===== config.mk =====
export PLATFORM = ihp-sg13g2
export DESIGN_NAME = fir_audio_i2s_tx_flat
export DESIGN_NICKNAME = d
export VERILOG_FILES = /design/src/rtl/fir_audio_pkg.sv /design/src/rtl/fir_audio_i2s_tx_if.sv /design/src/rtl/audio_sample_fifo.sv /design/src/rtl/fir_audio_i2s_tx.sv /design/src/flat_wrapper.sv
export SDC_FILE = /design/constraint.sdc
export NUM_CORES = 1
export LEC_CHECK = 0
export ABC_CLOCK_PERIOD_IN_PS = 2200
export BUFFER_PORTS_ARGS = -buffer_cell sg13g2_buf_2
export CORE_MARGIN = 30
export CORE_UTILIZATION = 55
export DETAILED_ROUTE_END_ITERATION = 12
export GPL_ROUTABILITY_DRIVEN = 0
export HOLD_SLACK_MARGIN = 0.15
export PLACE_DENSITY = 0.76
export SKIP_LAST_GASP = 1
export SYNTH_ARGS = -nofsm -noshare
export SYNTH_HDL_FRONTEND = slang
export SYNTH_SLANG_ARGS = --single-unit

===== constraint.sdc =====
create_clock -name clk -period 2.2 [get_ports clk]
set_input_delay 0.11 -clock clk [delete_from_list [all_inputs] [get_ports clk]]
set_output_delay 0.11 -clock clk [all_outputs]
set_load 0.01 [all_outputs]

===== src/rtl/fir_audio_pkg.sv =====
// Shared widths, frame geometry and the FIR-to-sample conversion used by the
// audio I2S transmitter.
package fir_audio_pkg;

  localparam int FIR_DOUT_W      = 36;
  localparam int SAMPLE_W        = 16;
  localparam int SLOTS_PER_FRAME = 64;
  localparam int SLOT_W          = $clog2(SLOTS_PER_FRAME);

  localparam int LEFT_FIRST_SLOT  = 1;
  localparam int LEFT_LAST_SLOT   = 16;
  localparam int RIGHT_START_SLOT = 32;
  localparam int RIGHT_FIRST_SLOT = 33;
  localparam int RIGHT_LAST_SLOT  = 48;

  localparam int SAT_MAX = 32767;
  localparam int SAT_MIN = -32768;

  // Round half up at bit 'shift', then clamp into the signed 16-bit range.
  function automatic logic [SAMPLE_W-1:0] round_sat(input logic [FIR_DOUT_W-1:0] d,
                                                    input int shift);
    logic signed [FIR_DOUT_W:0] sum;
    logic signed [FIR_DOUT_W:0] r;
    sum = {d[FIR_DOUT_W-1], d} + ((FIR_DOUT_W + 1)'(1) << (shift - 1));
    r   = sum >>> shift;
    if (r > (FIR_DOUT_W + 1)'(SAT_MAX)) begin
      return SAMPLE_W'(SAT_MAX);
    end else if (r < (FIR_DOUT_W + 1)'(SAT_MIN)) begin
      return SAMPLE_W'(SAT_MIN);
    end
    return r[SAMPLE_W-1:0];
  endfunction

endpackage


===== src/rtl/fir_audio_i2s_tx_if.sv =====
// Sample input strobe/data plus I2S and status outputs of the transmitter.
interface fir_audio_i2s_tx_if #(
  parameter int FIFO_DEPTH = 8
);
  import fir_audio_pkg::*;

  localparam int LEVEL_W = $clog2(FIFO_DEPTH) + 1;

  logic                  rdy;
  logic [FIR_DOUT_W-1:0] dout;
  logic                  bclk;
  logic                  lrck;
  logic                  sdata;
  logic [LEVEL_W-1:0]    fifo_level;
  logic                  overflow;
  logic                  underrun;

  modport master (
    output rdy, dout,
    input  bclk, lrck, sdata, fifo_level, overflow, underrun
  );

  modport slave (
    input  rdy, dout,
    output bclk, lrck, sdata, fifo_level, overflow, underrun
  );

endinterface


===== src/rtl/audio_sample_fifo.sv =====
// Single-clock sample FIFO; a push into a full FIFO is taken only when a pop
// frees an entry on the same edge.
module audio_sample_fifo
  import fir_audio_pkg::*;
#(
  parameter int DEPTH = 8
) (
  input  logic                    clk,
  input  logic                    sclr,
  input  logic                    push_i,
  input  logic                    pop_i,
  input  logic [SAMPLE_W-1:0]     wr_data_i,
  output logic [SAMPLE_W-1:0]     rd_data_o,
  output logic                    full_o,
  output logic                    empty_o,
  output logic [$clog2(DEPTH):0]  level_o
);
  localparam int PTR_W   = $clog2(DEPTH);
  localparam int LEVEL_W = PTR_W + 1;

  logic [SAMPLE_W-1:0] mem_q [DEPTH];
  logic [PTR_W-1:0]    wr_ptr_q, rd_ptr_q;
  logic [LEVEL_W-1:0]  level_q;
  logic                wr_en, rd_en;

  assign full_o    = (level_q == LEVEL_W'(DEPTH));
  assign empty_o   = (level_q == '0);
  assign rd_en     = pop_i & ~empty_o;
  assign wr_en     = push_i & (~full_o | rd_en);
  assign rd_data_o = mem_q[rd_ptr_q];
  assign level_o   = level_q;

  // NOTE: the storage array has no reset; clearing the pointers and level is what discards its contents.
  always_ff @(posedge clk) begin
    if (wr_en) begin
      mem_q[wr_ptr_q] <= wr_data_i;
    end
  end

  always_ff @(posedge clk) begin
    if (sclr) begin
      wr_ptr_q <= '0;
      rd_ptr_q <= '0;
      level_q  <= '0;
    end else begin
      if (wr_en) wr_ptr_q <= wr_ptr_q + PTR_W'(1);
      if (rd_en) rd_ptr_q <= rd_ptr_q + PTR_W'(1);
      level_q <= level_q + LEVEL_W'(wr_en) - LEVEL_W'(rd_en);
    end
  end

endmodule


===== src/rtl/fir_audio_i2s_tx.sv =====
// FIR output to mono I2S transmitter: round/saturate to 16 bits, buffer in a
// FIFO, and shift each sample out on both channels of a 64-slot frame.
module fir_audio_i2s_tx
  import fir_audio_pkg::*;
#(
  parameter int SHIFT      = 17,
  parameter int FIFO_DEPTH = 8,
  parameter int BCLK_DIV   = 2
) (
  input logic               clk,
  input logic               sclr,
  fir_audio_i2s_tx_if.slave bus
);
  localparam int LEVEL_W = $clog2(FIFO_DEPTH) + 1;
  localparam int DIV_W   = $clog2(BCLK_DIV + 1);

  logic [DIV_W-1:0]    div_q, div_d;
  logic                bclk_q, bclk_d;
  logic                lrck_q, lrck_d;
  logic                sdata_q, sdata_d;
  logic [SLOT_W-1:0]   slot_q, slot_d;
  logic [SAMPLE_W-1:0] shift_q, shift_d;
  logic [SAMPLE_W-1:0] pend_q, pend_d;
  logic                pend_valid_q, pend_valid_d;
  logic                overflow_q, overflow_d;
  logic                underrun_q, underrun_d;

  logic                tick, slot_start, frame_start, in_data_slot;
  logic                fifo_pop, fifo_full, fifo_empty;
  logic [SAMPLE_W-1:0] fifo_rd_data;
  logic [LEVEL_W-1:0]  fifo_level;

  audio_sample_fifo #(.DEPTH(FIFO_DEPTH)) u_fifo (
    .clk       (clk),
    .sclr      (sclr),
    .push_i    (pend_valid_q),
    .pop_i     (fifo_pop),
    .wr_data_i (pend_q),
    .rd_data_o (fifo_rd_data),
    .full_o    (fifo_full),
    .empty_o   (fifo_empty),
    .level_o   (fifo_level)
  );

  always_comb begin
    // NOTE: every next-state value defaults to its register first, so no branch can infer a latch.
    div_d        = div_q + DIV_W'(1);
    bclk_d       = bclk_q;
    lrck_d       = lrck_q;
    sdata_d      = sdata_q;
    slot_d       = slot_q;
    shift_d      = shift_q;
    underrun_d   = underrun_q;
    in_data_slot = 1'b0;

    tick        = (div_q == DIV_W'(BCLK_DIV - 1));
    slot_start  = tick & bclk_q;
    frame_start = slot_start && (slot_q == SLOT_W'(SLOTS_PER_FRAME - 1));
    fifo_pop    = frame_start & ~fifo_empty;

    if (tick) begin
      div_d  = '0;
      bclk_d = ~bclk_q;
    end

    // A slot begins on each bclk falling edge; slot counter wraps 63 -> 0.
    if (slot_start) begin
      slot_d       = slot_q + SLOT_W'(1);
      lrck_d       = (slot_d >= SLOT_W'(RIGHT_START_SLOT));
      in_data_slot = (slot_d >= SLOT_W'(LEFT_FIRST_SLOT)  && slot_d <= SLOT_W'(LEFT_LAST_SLOT)) ||
                     (slot_d >= SLOT_W'(RIGHT_FIRST_SLOT) && slot_d <= SLOT_W'(RIGHT_LAST_SLOT));
      sdata_d      = 1'b0;
      if (frame_start) begin
        shift_d    = fifo_empty ? '0 : fifo_rd_data;
        underrun_d = underrun_q | fifo_empty;
      end else if (in_data_slot) begin
        // Rotate so the word is intact again for the right channel.
        sdata_d = shift_q[SAMPLE_W-1];
        shift_d = {shift_q[SAMPLE_W-2:0], shift_q[SAMPLE_W-1]};
      end
    end

    overflow_d   = overflow_q | (pend_valid_q & fifo_full & ~fifo_pop);
    pend_valid_d = bus.rdy;
    pend_d       = bus.rdy ? round_sat(bus.dout, SHIFT) : pend_q;
  end

  // NOTE: registers take non-blocking assignments so every flop samples pre-edge values together.
  always_ff @(posedge clk) begin
    if (sclr) begin
      div_q        <= '0;
      bclk_q       <= 1'b0;
      lrck_q       <= 1'b1;
      sdata_q      <= 1'b0;
      slot_q       <= SLOT_W'(SLOTS_PER_FRAME - 1);
      shift_q      <= '0;
      pend_q       <= '0;
      pend_valid_q <= 1'b0;
      overflow_q   <= 1'b0;
      underrun_q   <= 1'b0;
    end else begin
      div_q        <= div_d;
      bclk_q       <= bclk_d;
      lrck_q       <= lrck_d;
      sdata_q      <= sdata_d;
      slot_q       <= slot_d;
      shift_q      <= shift_d;
      pend_q       <= pend_d;
      pend_valid_q <= pend_valid_d;
      overflow_q   <= overflow_d;
      underrun_q   <= underrun_d;
    end
  end

  assign bus.bclk       = bclk_q;
  assign bus.lrck       = lrck_q;
  assign bus.sdata      = sdata_q;
  assign bus.fifo_level = fifo_level;
  assign bus.overflow   = overflow_q;
  assign bus.underrun   = underrun_q;

endmodule

===== src/flat_wrapper.sv =====
// flat-port wrapper written by rule: the top's interface ports become plain ports
module fir_audio_i2s_tx_flat import fir_audio_pkg::*;
#(
  parameter int SHIFT      = 17,
  parameter int FIFO_DEPTH = 8,
  parameter int BCLK_DIV   = 2
)
  (clk, sclr, bus_rdy, bus_dout, bus_bclk, bus_lrck, bus_sdata, bus_fifo_level, bus_overflow, bus_underrun);
  fir_audio_i2s_tx_if #(.FIFO_DEPTH(FIFO_DEPTH)) bus_i ();
  input logic clk;
  input logic sclr;
  input wire logic [$bits(bus_i.rdy)-1:0] bus_rdy;
  input wire logic [$bits(bus_i.dout)-1:0] bus_dout;
  output wire logic [$bits(bus_i.bclk)-1:0] bus_bclk;
  output wire logic [$bits(bus_i.lrck)-1:0] bus_lrck;
  output wire logic [$bits(bus_i.sdata)-1:0] bus_sdata;
  output wire logic [$bits(bus_i.fifo_level)-1:0] bus_fifo_level;
  output wire logic [$bits(bus_i.overflow)-1:0] bus_overflow;
  output wire logic [$bits(bus_i.underrun)-1:0] bus_underrun;
  assign bus_i.rdy = bus_rdy;
  assign bus_i.dout = bus_dout;
  assign bus_bclk = bus_i.bclk;
  assign bus_lrck = bus_i.lrck;
  assign bus_sdata = bus_i.sdata;
  assign bus_fifo_level = bus_i.fifo_level;
  assign bus_overflow = bus_i.overflow;
  assign bus_underrun = bus_i.underrun;
  fir_audio_i2s_tx #(.SHIFT(SHIFT), .FIFO_DEPTH(FIFO_DEPTH), .BCLK_DIV(BCLK_DIV)) u_core (.clk(clk), .sclr(sclr), .bus(bus_i));
endmodule

# Word level (Yosys, flattened, before mapping)

Memory sizes are Yosys's and may differ from the RTL's. A register that Yosys moved wholly into a read port is not among the register bits.
Cells that the tools add are included.

$add $sub $neg: 7
Magnitude comparators: 7
Equal/unequal tests: 3
Mux-type cells: 14
Bitwise gates (word level): 13
Reductions and logical operators: 9

Operator list:

| operator               | count |
|---|---|
| $mux 16                | 6 |
| $add 36x18->37 const B | 1 |
| $gt 20x16->1 const B   | 1 |
| $lt 20x16->1 const B   | 1 |
| $ge 6x6->1 const B     | 2 |
| $add 3x1->3 const B    | 2 |
| $add 6x1->6 const B    | 1 |
| $and 1x1->1            | 6 |
| $eq 6x6->1 const B     | 1 |
| $ge 6x1->1 const B     | 1 |
| $le 6x5->1 const B     | 1 |
| $le 6x6->1 const B     | 1 |
| $mux 1                 | 6 |
| $mux 3                 | 2 |
| $add 4x1->4            | 1 |
| $eq 4x4->1 const B     | 1 |
| $logic_not 4->1        | 1 |
| $not 1->1              | 4 |
| $reduce_and 2->1       | 2 |
| $sub 4x1->4            | 1 |
| $logic_and 1x1->1      | 3 |
| $or 1x1->1             | 3 |
| $add 2x1->2 const B    | 1 |
| $eq 2x1->1 const B     | 1 |
| other kinds (3)        | 3 |

Register bits after elaboration: 56
Bits in writable memories: 128
Word-level logic and storage cells: 67
Memories: 1

Memories:

| memory              | depth | bits a word | rd ports | clocked after memory_dff | write ports | RTL line                | source |
|---|---|---|---|---|---|---|---|
| u_core.u_fifo.mem_q | 8     | 16          | 1        | 1                        | 1           | audio_sample_fifo.sv:21 | `logic [SAMPLE_W-1:0] mem_q [DEPTH];` |

# Longest topological paths before layout

Gate-level depths: netlist of run 1.

Depth after elaboration: 9
Gate-level depth with buffers: 9
Mapped depth without buffers: 5

# Cells and area by module

Synthesis of run 1 repeated with hierarchy kept, for this count alone.

Cell total of the unflattened synthesis: 708
Area total of the unflattened synthesis: 16556.4 um^2

By module, submodules not included:

| module            | instances | cells each | area an instance (um^2) |
|---|---|---|---|
| audio_sample_fifo | 1         | 442        | 12274.4 |
| fir_audio_i2s_tx  | 1         | 266        | 4281.9 |

# Least setup slack after synthesis of run 1

OpenSTA, ideal clock, no wires.

Kind: flip-flop to flip-flop
From: register u_core.bclk_q, in the netlist u_core.bus.bclk
To: memory u_core.u_fifo.mem_q[4][10]
Setup time: 0.122 ns
Data arrival time: 1.264 ns
Data required time: 2.078 ns
Slack: 0.814 ns
Cell stages (with the launch flop): 9
Period minus slack after synthesis: 1.386 ns
Cell sequence: dfrbpq_1 nand3b_1 buf_2 nor3_2 o21ai_1 nor3_2 buf_4 buf_8 mux2_1

Cells in the longest elaborated chain, start to end: 8

Ends and longest elaborated chain:

| item                         | RTL line                | source |
|---|---|---|
| start: declaration           | fir_audio_i2s_tx.sv:18  | `logic bclk_q, bclk_d;` |
| start signal: assignment     | fir_audio_i2s_tx.sv:103 | `bclk_q <= bclk_d;` |
| $and 1x1->1                  | fir_audio_i2s_tx.sv:57  | `slot_start = tick & bclk_q;` |
| $logic_and 1x1->1            | fir_audio_i2s_tx.sv:58  | `frame_start = slot_start && (slot_q == SLOT_W'(SLOTS_PER_FRAME - 1));` |
| $and 1x1->1                  | fir_audio_i2s_tx.sv:59  | `fifo_pop = frame_start & ~fifo_empty;` |
| $and 1x1->1                  | audio_sample_fifo.sv:28 | `assign rd_en = pop_i & ~empty_o;` |
| $or 1x1->1                   | audio_sample_fifo.sv:29 | `assign wr_en = push_i & (~full_o \| rd_en);` |
| $and 1x1->1                  | audio_sample_fifo.sv:29 |  |
| $mux 1                       | audio_sample_fifo.sv:35 | `if (wr_en) begin` |
| $mux 1 (not written as such) | audio_sample_fifo.sv:36 | `mem_q[wr_ptr_q] <= wr_data_i;` |
| end: declaration             | audio_sample_fifo.sv:21 |  |

No other way between the ends.

# Worst setup path after layout of run 1

From: input bus_dout[19]
To: register u_core.pend_q[15]

Cells in the longest elaborated chain, start to end: 5
Elaborated cells on any way between the ends: 7
Those cells by class: add/sub (1); order compare (2); mux (4)

Ends and longest elaborated chain:

| item                   | RTL line                | source |
|---|---|---|
| start: declaration     | flat_wrapper.sv:13      | `input wire logic [$bits(bus_i.dout)-1:0] bus_dout;` |
| $add 36x18->37 (*)     | fir_audio_pkg.sv:24     | `sum = {d[FIR_DOUT_W-1], d} + ((FIR_DOUT_W + 1)'(1) << (shift - 1));` |
| $lt 20x16->1           | fir_audio_pkg.sv:28     | `end else if (r < (FIR_DOUT_W + 1)'(SAT_MIN)) begin` |
| $mux 1                 | fir_audio_pkg.sv:28     |  |
| $mux 1                 | fir_audio_pkg.sv:26     | `if (r > (FIR_DOUT_W + 1)'(SAT_MAX)) begin` |
| $mux 16 (*)            | fir_audio_pkg.sv:31     | `return r[SAMPLE_W-1:0];` |
| end signal: assignment | fir_audio_i2s_tx.sv:108 | `pend_q <= pend_d;` |
| end: declaration       | fir_audio_i2s_tx.sv:23  | `logic [SAMPLE_W-1:0] pend_q, pend_d;` |

Every way passes the cells marked *; elsewhere a longest branch is shown, timed or not.
A chain may end at the register's enable or synchronous reset.

==> reports/qor.yml, run 1 <==
drt:
  post-route-drc-count: 0
  first_pass_iters: 4
  wl_per_cell_um: 27.4
  finalWirelength_um: 27100
  drtIter0Drc: 351
  ant_nets: 0
  dr_total_vias: 5889
  vias_per_cell: 5.96
run_status:
  outcome: "finished with violations"
  failed_checks: "fanout limit"
sta:
  clock_skew_ns: 0.00644
  clock.fmax_mhz: 507
  hold_viol_final: 0
  worst_pin_slew_ns: 0.416
  max_slew_margin_pct: 83.4
  maxSlewViolCount: 0
  min_period_over_period_pct: 89.6
  fin_crit_ns: 1.97
  drv_fanout: 1
  rsz0062_at_grt: "false"
  tns_ns: 0
  setup_viol: 0
logic_synthesis:
  synth_top_area_cell: "dfrbpq_1"
  syn_avg_cell_area_um2: 23.5
  synthCells: 683
  synth_warnings: 1
  ys_types: 33
  synth_top_area_share_pct: 56.8
  seq_area_frac_synth_pct: 56.8
  netlist_area_um2: 16000
  synth_seq_cells: 186
  synthTopCellsByArea: "dfrbpq_1 57%, mux2_1 17%, mux4_1 7.6%, buf_1 2.5%, a21oi_1 2.2%"
floorplanning:
  fp.dieW_um: 231
  core_area_um2: 29000
  ioPinCount: 48
  row_count: 45
  die-area_um2: 53300
  initial_core_util_pct: 55.3
  die_y_um: 231
  tap_cells: 0
setup_path:
  r2r_end: "u_core.u_fifo.mem_q[6][11]"
  r2r_start: "u_core.bus.bclk"
  crit_fanout: 4
  ff2ff_setup_slack_ns: 0.27
  r2r.worst_path.cells: 6
  crit_type: "primary input to flop"
  worstSetupStartpointType: "primary input"
  cp.required_ns: 2.45
  arrival_ns: 2.23
  crit_path_end_kind: "flop"
pwr:
  cellPowerDensity_nw_per_um2: 445
  max-vdd-ir-drop_v: 0.00568
  power.leakage_nw: 728
place:
  post-dp-hpwl_um: 19600
  portBuffers: 31
layout:
  fin_util_pct: 67.6
  antenna_cells: 0
  area_growth_pct: 22.1
  final_nets: 1023
  drive_above_1_share_pct: 9.11
  n_fill_cell: 1254
flow_run:
  cap_violations: 0
worst_hold_path:
  hold_path.class: "primary input to flop"
  holdPathStages: 5
  hold_start: "bus_dout[31]"
  holdPathEnd: "u_core.pend_q[13]"
clock_tree:
  numCtsBuffers: 49
  cts-root-buf: "buf_8"
  cts_sinks: 186
  insertion_delay_ns: 0.37
  cts-htree-levels: 5
  cts.path.max_buffers: 3
  cts_tree: "built"
  clk_pin_slew_ns: 0.03
global_routing:
  grt_pass1_vias: 6160
  grt_pass1_wl_um: 42600
  globalRouteOverflowTotal: 0
  grt_use_total_pct: 6.76
  antenna_found_initial: 0
  grt_max_degree: 17
==> state kept, by name, indices dropped and copies added, names as in the netlist, named ones only <==
name and flops:
u_core.bus.bclk 1, u_core.bus.overflow 1, u_core.bus.sdata 1, u_core.bus.underrun 1, u_core.div_q 2, u_core.pend_q 16, u_core.pend_valid_q 1, u_core.shift_q 16
u_core.slot_q 6, u_core.u_fifo.level_o 4, u_core.u_fifo.mem_q 128, u_core.u_fifo.rd_ptr_q 3, u_core.u_fifo.wr_ptr_q 3
==> worst max-delay path: stages <==
cell,delay (ns)
dlygate4sd3_1,0.36
buf_2,0.09
nand4_1,0.25
nor4_2,0.31
nand4_1,0.18
nand3_1,0.07
dlygate4sd3_1,0.39
a21oi_1,0.07
dlygate4sd3_1,0.39
==> placed cells by master (no fill, tap or decap), drive strengths merged <==
master / Yosys / layout
a21o: 3 / 3
a21oi: 40 / 40
a221oi: 2 / 2
a22oi: 18 / 18
and2: 7 / 7
and3: 3 / 3
and4: 2 / 2
buf: 74 / 158
dfrbpq: 186 / 186
dlygate4sd3: 0 / 30
inv: 6 / 12
mux2: 146 / 146
mux4: 32 / 32
nand2: 15 / 15
nand2b: 2 / 2
nand3: 15 / 15
nand3b: 1 / 1
nand4: 8 / 8
nor2: 38 / 38
nor2b: 5 / 5
nor3: 9 / 9
nor4: 7 / 7
o21ai: 37 / 37
or2: 1 / 1
or3: 1 / 1
tiehi: 1 / 186
xnor2: 17 / 17
xor2: 7 / 7
==> per-stage QoR <==
step                      total power [mW]  setup WS [ns]  instance area, µm²  hold slack [ns]  instances
after floorplan                       5.37          0.814               17400            0.228        868
after global placement                5.47          0.393               17600            0.265        903
after detailed placement              5.50          0.322               17600            0.276        903
after CTS                             8.74          0.275               19600            0.172        988
after global routing                  8.95         0.0831               19600            0.216        988
final                                 8.71          0.228               19600            0.204        988
==> metal layers <==
layer | part of all wire [%] | wire [µm] | track usage [%] | up-vias
Metal5 | 0 | 0 | 0 | -
Metal4 | 2.7 | 745 | 0.0323 | 0
Metal3 | 41 | 11100 | 9.99 | 124
Metal2 | 56 | 15200 | 17.9 | 2706
Metal1 | - | - | - | 3059
==> cell families (layout without fill, tap and decap cells) <==
| logic type | count (synthesis) | in the layout | share of synthesized area (%) |
|---|---|---|---|
| AO/OA/AOI/OAI | 100 | 100 | 6.02 |
| buffers and inverters | 80 | 200 | 4.39 |
| AND/OR/NAND/NOR | 114 | 114 | 6.45 |
| other | 1 | 186 | 0.0452 |
| XOR/XNOR | 24 | 24 | 2.17 |
| flip-flops | 186 | 186 | 56.8 |
| multiplexers | 178 | 178 | 24.1 |
==> Yosys cell counts (all sizes together) <==
library cell,count
or2,1
dfrbpq,186
nand3,15
nand3b,1
xnor2,17
and4,2
a21o,3
nand2,15
mux4,32
nand4,8
xor2,7
a21oi,40
and3,3
tiehi,1
nor2,38
a221oi,2
nor3,9
a22oi,18
buf,74
nor4,7
mux2,146
or3,1
nor2b,5
nand2b,2
and2,7
o21ai,37
inv,6
==> report_power, final <==
part | total (mW) | internal [mW] | switching [mW]
Combinational | 0.526 | 0.283 | 0.243
Clock | 3.21 | 2.17 | 1.04
Sequential | 4.98 | 4.89 | 0.0881
==> final cells by class <==
class,instances,area (µm²),share of cell area (%)
sequential,186,9110,46.5
timing repair buffer,139,1340,6.86
clock inverter,6,32.7,0.167
multi-input combinational,416,6220,31.7
tie,186,1350,6.89
inverter,6,32.7,0.167
clock buffer,49,1500,7.68
==> how the worst max path moves through the flow <==
stage / start / to / slack, ns / cells past startpoint
floorplan: u_core.bus.bclk / u_core.u_fifo.mem_q[4][10] / 0.81 / 8
global placement: u_core.bus.bclk / u_core.u_fifo.mem_q[6][9] / 0.39 / 6
detailed placement: u_core.bus.bclk / u_core.u_fifo.mem_q[6][7] / 0.32 / 6
CTS: u_core.bus.bclk / u_core.u_fifo.mem_q[6][9] / 0.28 / 6
global route: bus_dout[17] / u_core.pend_q[15] / 0.08 / 9
finish: bus_dout[19] / u_core.pend_q[15] / 0.23 / 9
==> repair_timing <==
item,4_1_cts,5_1_grt
hold buffers,30,0
endpoints found under the setup margin,0,0
gates resized for setup,0,0
hold endpoints to repair,25,0
setup buffers,0,0
No activity file was read; power rests on OpenSTA's default activity.
==> run 2, diff against run 1 <==
CORE_UTILIZATION = 45   (was 55)
MAX_ROUTING_LAYER = Metal4   (was default)
PLACE_DENSITY = default   (was 0.76)
==> run 2 against run 1 <==
The run still ends with fanout limit unresolved. Worst setup slack better by 0.019 ns. Clock power about the same. Largest cell class unchanged. Core utilization down 11 points. Sequential power about the same. Die area up 16%. Cell area about the same. Combinational power about the same. Non-clock buffer count down 1. Flip-flop and latch count unchanged. Via count down 3.1%.
==> reports/qor.yml, run 2 (same netlist as run 1, synthesis figures left out) <==
sta:
  min_period_over_period_pct: 88.8  # -0.87 points
  hold_viol_final: 0  # unchanged
  setup_viol: 0  # unchanged
  holdWs_ns: 0.204  # -0.000377 ns
  worst_pin_slew_ns: 0.391  # -0.0250 ns
  maxSlewViolCount: 0  # unchanged
  clock.fmax_mhz: 512  # +0.98%
  clock_skew_ns: 0.00369  # -0.00275 ns
  fin_crit_ns: 1.95  # -0.0190 ns
  drv_fanout: 1  # unchanged
  max_slew_margin_pct: 84.4  # +1.0 points
  setup_ws_ns: 0.247  # +0.0190 ns
  tns_ns: 0  # unchanged
  rsz0062_at_grt: "false"
drt:
  finalWirelength_um: 27500  # +1.3%
  wl_per_cell_um: 27.8  # +1.4%
  post-route-drc-count: 0  # unchanged
  ant_nets: 0  # unchanged
  first_pass_iters: 4  # unchanged
  vias_per_cell: 5.78  # -3.0%
  wl_metal2_um: 15600  # +2.2%
  dr_total_vias: 5708  # -3.1%
  dr_wl_metal3_um: 11500  # +3.7%
  drtIter0Drc: 293  # -17%
  dr_wl_metal4_um: 349  # -53%
floorplanning:
  fp.dieW_um: 249  # +7.8%
  tap_cells: 0  # unchanged
  die-area_um2: 61900  # +16%
  die_y_um: 249  # +7.8%
  row_count: 49  # +8.9%
  core_area_um2: 34900  # +20%
  initial_core_util_pct: 46.0  # -9.3 points
  ioPinCount: 48  # unchanged
place:
  pre_cts_ws_ns: 0.466  # +0.144 ns
  place.detailed.instances: 902  # -0.11%
  dpl_cell_area_um2: 17600  # about the same
  post-dp-hpwl_um: 20300  # +3.3%
  portBuffers: 31  # unchanged
global_routing:
  grt_max_degree: 17  # unchanged
  grt_pass1_vias: 6193  # +0.54%
  globalRouteOverflowTotal: 0  # unchanged
  grt_use_total_pct: 8.34  # +1.6 points
  antenna_found_initial: 0  # unchanged
  grt_pass1_wl_um: 43400  # +1.8%
layout:
  n_fill_cell: 1740  # +39%
  fin_cells: 987  # -0.10%
  regMostFlops: "u_core.u_fifo.mem_q"
  final_nets: 1022  # -0.098%
  layout_common_cells: "186 x dfrbpq_1, 186 x tiehi, 146 x mux2_1, 73 x buf_1, 39 x a21oi_1"
  area_growth_pct: 22.1  # about the same
  reg_top3: "u_core.u_fifo.mem_q x128, u_core.pend_q x16, u_core.shift_q x16"
  antenna_cells: 0  # unchanged
  drive_above_1_share_pct: 9.12  # +0.0092 points
  largest_reg_flops: 128  # unchanged
  finalInstanceArea_um2: 19600  # about the same
  multi_input_area_um2: 6220  # unchanged
  regArea_um2: 9110  # unchanged
pwr:
  p_int_mw: 7.34  # about the same
  clock_power_share_pct: 36.7  # about the same
  p_sw_share_pct: 15.7  # -0.084 points
  comb_power_share_pct: 6.1  # about the same
  max-vdd-ir-drop_v: 0.00509  # -10%
  power_frac_seq_pct: 57.2  # about the same
  cellPowerDensity_nw_per_um2: 445  # about the same
  p_sw_mw: 1.36  # -0.63%
  power.leakage_nw: 1090  # +49%
setup_path:
  arrival_ns: 2.21  # -0.02 ns
  crit_path_end_kind: "flop"
  worstSetupStartpointType: "primary input"
  crit_type: "primary input to flop"
  crit_fanout: 4  # unchanged
  cp.required_ns: 2.45  # about the same
clock_tree:
  cts-root-buf: "buf_8"
  cts-htree-levels: 5  # unchanged
  cts_tree: "built"
  numCtsBuffers: 49  # unchanged
  insertion_delay_ns: 0.37  # about the same
  clk_pin_slew_ns: 0.03  # about the same
  cts.path.max_buffers: 3  # unchanged
  cts_sinks: 186  # unchanged
run_status:
  outcome: "finished with violations"
  failed_checks: "fanout limit"
worst_hold_path:
  hold_path.class: "primary input to flop"
flow_run:
  cap_violations: 0  # unchanged
==> run 2: routing by layer <==
| layer | share of wire [%] | track usage [%] |
|---|---|---|
| Metal2 | 57 | 15.5 |
| Metal3 | 42 | 9.30 |
| Metal4 | 1.3 | 0 |
| Metal5 | 0 | - |
==> run 2: critical path, stage by stage <==
cell	delay [ns]
dlygate4sd3_1	0.35
buf_2	0.09
nand4_1	0.28
nor4_2	0.30
nand4_1	0.18
nand3_1	0.08
dlygate4sd3_1	0.38
a21oi_1	0.06
dlygate4sd3_1	0.38
==> run 2: through the flow <==
step	utilization, %	power, mW
floorplan	-	5.37
global placement	50.4	5.48
detailed placement	50.4	5.51
CTS	56.2	8.74
global route	56.2	8.97
finish	56.2	8.71
==> run 2: power groups by stage <==
stage,Combinational (mW),Sequential (mW),Clock (mW)
after floorplan,0.384,4.98,0
after global placement,0.473,5.01,0
after detailed placement,0.487,5.02,0
after CTS,0.525,4.99,3.23
after global routing,0.584,5.00,3.38
final,0.528,4.98,3.20
==> run 2: layout make-up <==
cell class                      count  share of cell area [%]
Timing Repair Buffer              138                    6.83
Sequential cell                   186                    46.5
Clock inverter                      6                   0.167
Tie cell                          186                    6.89
Inverter                            6                   0.167
Multi-Input combinational cell    416                    31.7
Clock buffer                       49                    7.68
==> run 2: worst paths after layout <==
kind | from | endpoint | slack [ns] | cells past startpoint
max | bus_dout[18] | u_core.pend_q[15] | 0.25 | 9
min | bus_dout[31] | u_core.pend_q[0] | 0.20 | 5
max reg2reg | u_core.bus.bclk | u_core.u_fifo.mem_q[3][9] | 0.46 | 6
min reg2reg | u_core.div_q[0] | u_core.div_q[0] | 0.28 | 1
==> run 2: repair_timing <==
action | in CTS | in global routing
setup buffers | 0 | 0
hold endpoints to repair | 26 | 0
setup endpoints to repair | 0 | 0
hold buffers | 30 | 0
resized for setup | 0 | 0
==> run 3, diff against run 2 <==
CORE_MARGIN = 17   (was 30)
CORE_UTILIZATION = 41   (was 45)
==> run 3 against run 2 <==
The run still ends with fanout limit unresolved. Sequential share of layout area decreased by 0.052 points. Routed wire length decreased by 7.1%. Hold slack improved by 0.010 ns. Clock power about the same. Core utilization decreased by 4.6 points. Cell area increased by 0.11%. Sequential power about the same. Clock-buffer cell count unchanged. Combinational power decreased by 0.8%.
==> reports/qor.yml, run 3 (same netlist as run 1, synthesis figures left out) <==
run_status:
  outcome: "finished with violations"
  failed_checks: "fanout limit"
floorplanning:
  ioPinCount: 48  # unchanged
  tap_cells: 0  # unchanged
  fp.dieW_um: 232  # -6.8%
  initial_core_util_pct: 42.2  # -3.8 points
  die-area_um2: 53700  # -13%
  core_area_um2: 38000  # +9.1%
  row_count: 51  # +4.1%
  die_y_um: 232  # -6.8%
setup_path:
  cp_cell_sequence: "nand3b_1 > or3_1 > a21oi_2 > nand2_1 > buf_2 > mux2_1"
  cp_slowest_cell: "or3_1"
  crit_type: "flop to flop"
  arrival_ns: 2.07  # -0.14 ns
  worstSetupStartpointType: "flop"
  crit_fanout: 8  # +4
  critical-path-max-stage-delay_ns: 0.32  # -0.06 ns
  crit_path_end_kind: "flop"
  cp.required_ns: 2.45  # about the same
global_routing:
  grt_pass1_wl_um: 41100  # -5.3%
  globalRouteOverflowTotal: 0  # unchanged
  grt_pass1_vias: 6153  # -0.65%
  grt_use_total_pct: 9.04  # +0.70 points
  grt_max_degree: 17  # unchanged
  antenna_found_initial: 0  # unchanged
layout:
  area_growth_pct: 22.2
  fin_cells: 985  # -0.20%
  regMostFlops: "u_core.u_fifo.mem_q"
  drive_above_1_share_pct: 9.54  # +0.42 points
  final_nets: 1020  # -0.20%
  reg_top3: "u_core.u_fifo.mem_q x128, u_core.pend_q x16, u_core.shift_q x16"
  antenna_cells: 0  # unchanged
  finalInstanceArea_um2: 19600  # +0.11%
  layout_common_cells: "186 x dfrbpq_1, 186 x tiehi, 146 x mux2_1, 67 x buf_1, 39 x a21oi_1"
  largest_reg_flops: 128  # unchanged
drt:
  dr_wl_metal4_um: 149  # -57%
  vias_per_cell: 5.65  # -2.4%
  wl_per_cell_um: 25.9  # -6.9%
  dr_wl_metal3_um: 11600  # +0.76%
  finalWirelength_um: 25500  # -7.1%
  ant_nets: 0  # unchanged
  post-route-drc-count: 0  # unchanged
  dr_total_vias: 5561  # -2.6%
  drtIter0Drc: 257  # -12%
  first_pass_iters: 4  # unchanged
  wl_metal2_um: 13800  # -12%
clock_tree:
  cts_setup_buffers: 0  # unchanged
  numCtsBuffers: 49  # unchanged
  cts.path.max_buffers: 3  # unchanged
  cts-htree-levels: 5  # unchanged
  cts_sinks: 186  # unchanged
  clk_pin_slew_ns: 0.03  # about the same
  insertion_delay_ns: 0.38  # about the same
  cts-root-buf: "buf_8"
  cts_tree: "built"
place:
  pre_cts_ws_ns: 0.360  # -0.105 ns
  portBuffers: 31  # unchanged
  post-dp-hpwl_um: 18100  # -11%
  place.detailed.instances: 900  # -0.22%
  dpl_cell_area_um2: 17600  # +0.12%
sta:
  max_slew_margin_pct: 85.4  # +0.98 points
  drv_fanout: 1  # unchanged
  clock.fmax_mhz: 549  # +7.2%
  holdWs_ns: 0.214  # +0.0103 ns
  clock_skew_ns: 0.0152  # +0.0115 ns
  min_period_over_period_pct: 82.8  # -5.9 points
  rsz0062_at_grt: "false"
  tns_ns: 0  # unchanged
  maxSlewViolCount: 0  # unchanged
  worst_pin_slew_ns: 0.367  # -0.0246 ns
  setup_ws_ns: 0.378  # +0.131 ns
  fin_crit_ns: 1.82  # -0.131 ns
  setup_viol: 0  # unchanged
  hold_viol_final: 0  # unchanged
pwr:
  cellPowerDensity_nw_per_um2: 445  # about the same
  max-vdd-ir-drop_v: 0.00559  # +9.8%
  power.leakage_nw: 1290  # +19%
flow_run:
  cap_violations: 0  # unchanged
worst_hold_path:
  hold_path.class: "primary input to flop"
-- run 3: changes by cell type in the layout (fill, tap and decap cells not counted), sizes merged --
cell / previous run / this run
buf: 157 / 155
-- run 3: cell type report --
class                      instances  area [µm²]
tie                              186        1350
timing repair buffer             136        1360
multi-input combinational        416        6220
clock buffer                      49        1500
clock inverter                     6        32.7
fill                            1991       18400
sequential                       186        9110
inverter                           6        32.7
-- run 3: critical path: cells and delay by family (launching register included) --
family / cells / cell delay, ns
buf+inv: 1 / 0.23
flops: 1 / 0.20
simple gates: 3 / 0.93
compound gates: 1 / 0.18
mux: 1 / 0.16
-- run 3: path summary, 6_finish.rpt --
path                                      start                          to  slack, ns  cells past startpoint
worst max-delay path            u_core.bus.bclk  u_core.u_fifo.mem_q[1][14]       0.38                      6
worst min-delay path               bus_dout[20]            u_core.pend_q[4]       0.21                      6
worst max register to register  u_core.bus.bclk  u_core.u_fifo.mem_q[1][14]       0.38                      6
worst min register to register  u_core.div_q[0]             u_core.div_q[0]       0.28                      1
-- run 3: report_power, final --
group,internal [mW],total [mW],switching [mW]
logic,0.285,0.524,0.239
clock network,2.17,3.22,1.06
registers,4.89,4.98,0.0835
-- run 3: routing by layer --
metal	vias to the layer above	track usage, %	part of all wire [%]
Metal1	3066	-	-
Metal4	0	0	0.58
Metal2	2455	15.9	54
Metal3	40	10.7	46
Metal5	-	-	0
-- run 3: repair_timing --
item                      CTS  global route
resized for setup           0             0
hold endpoints to repair   19             0
hold buffers               30             0
-- run 3: metrics by stage --
step	total power [mW]	util (%)
final	8.72	51.6
after CTS	8.76	51.6
after global placement	5.49	46.2
after floorplan	5.37	-
after global routing	8.99	51.6
after detailed placement	5.50	46.2
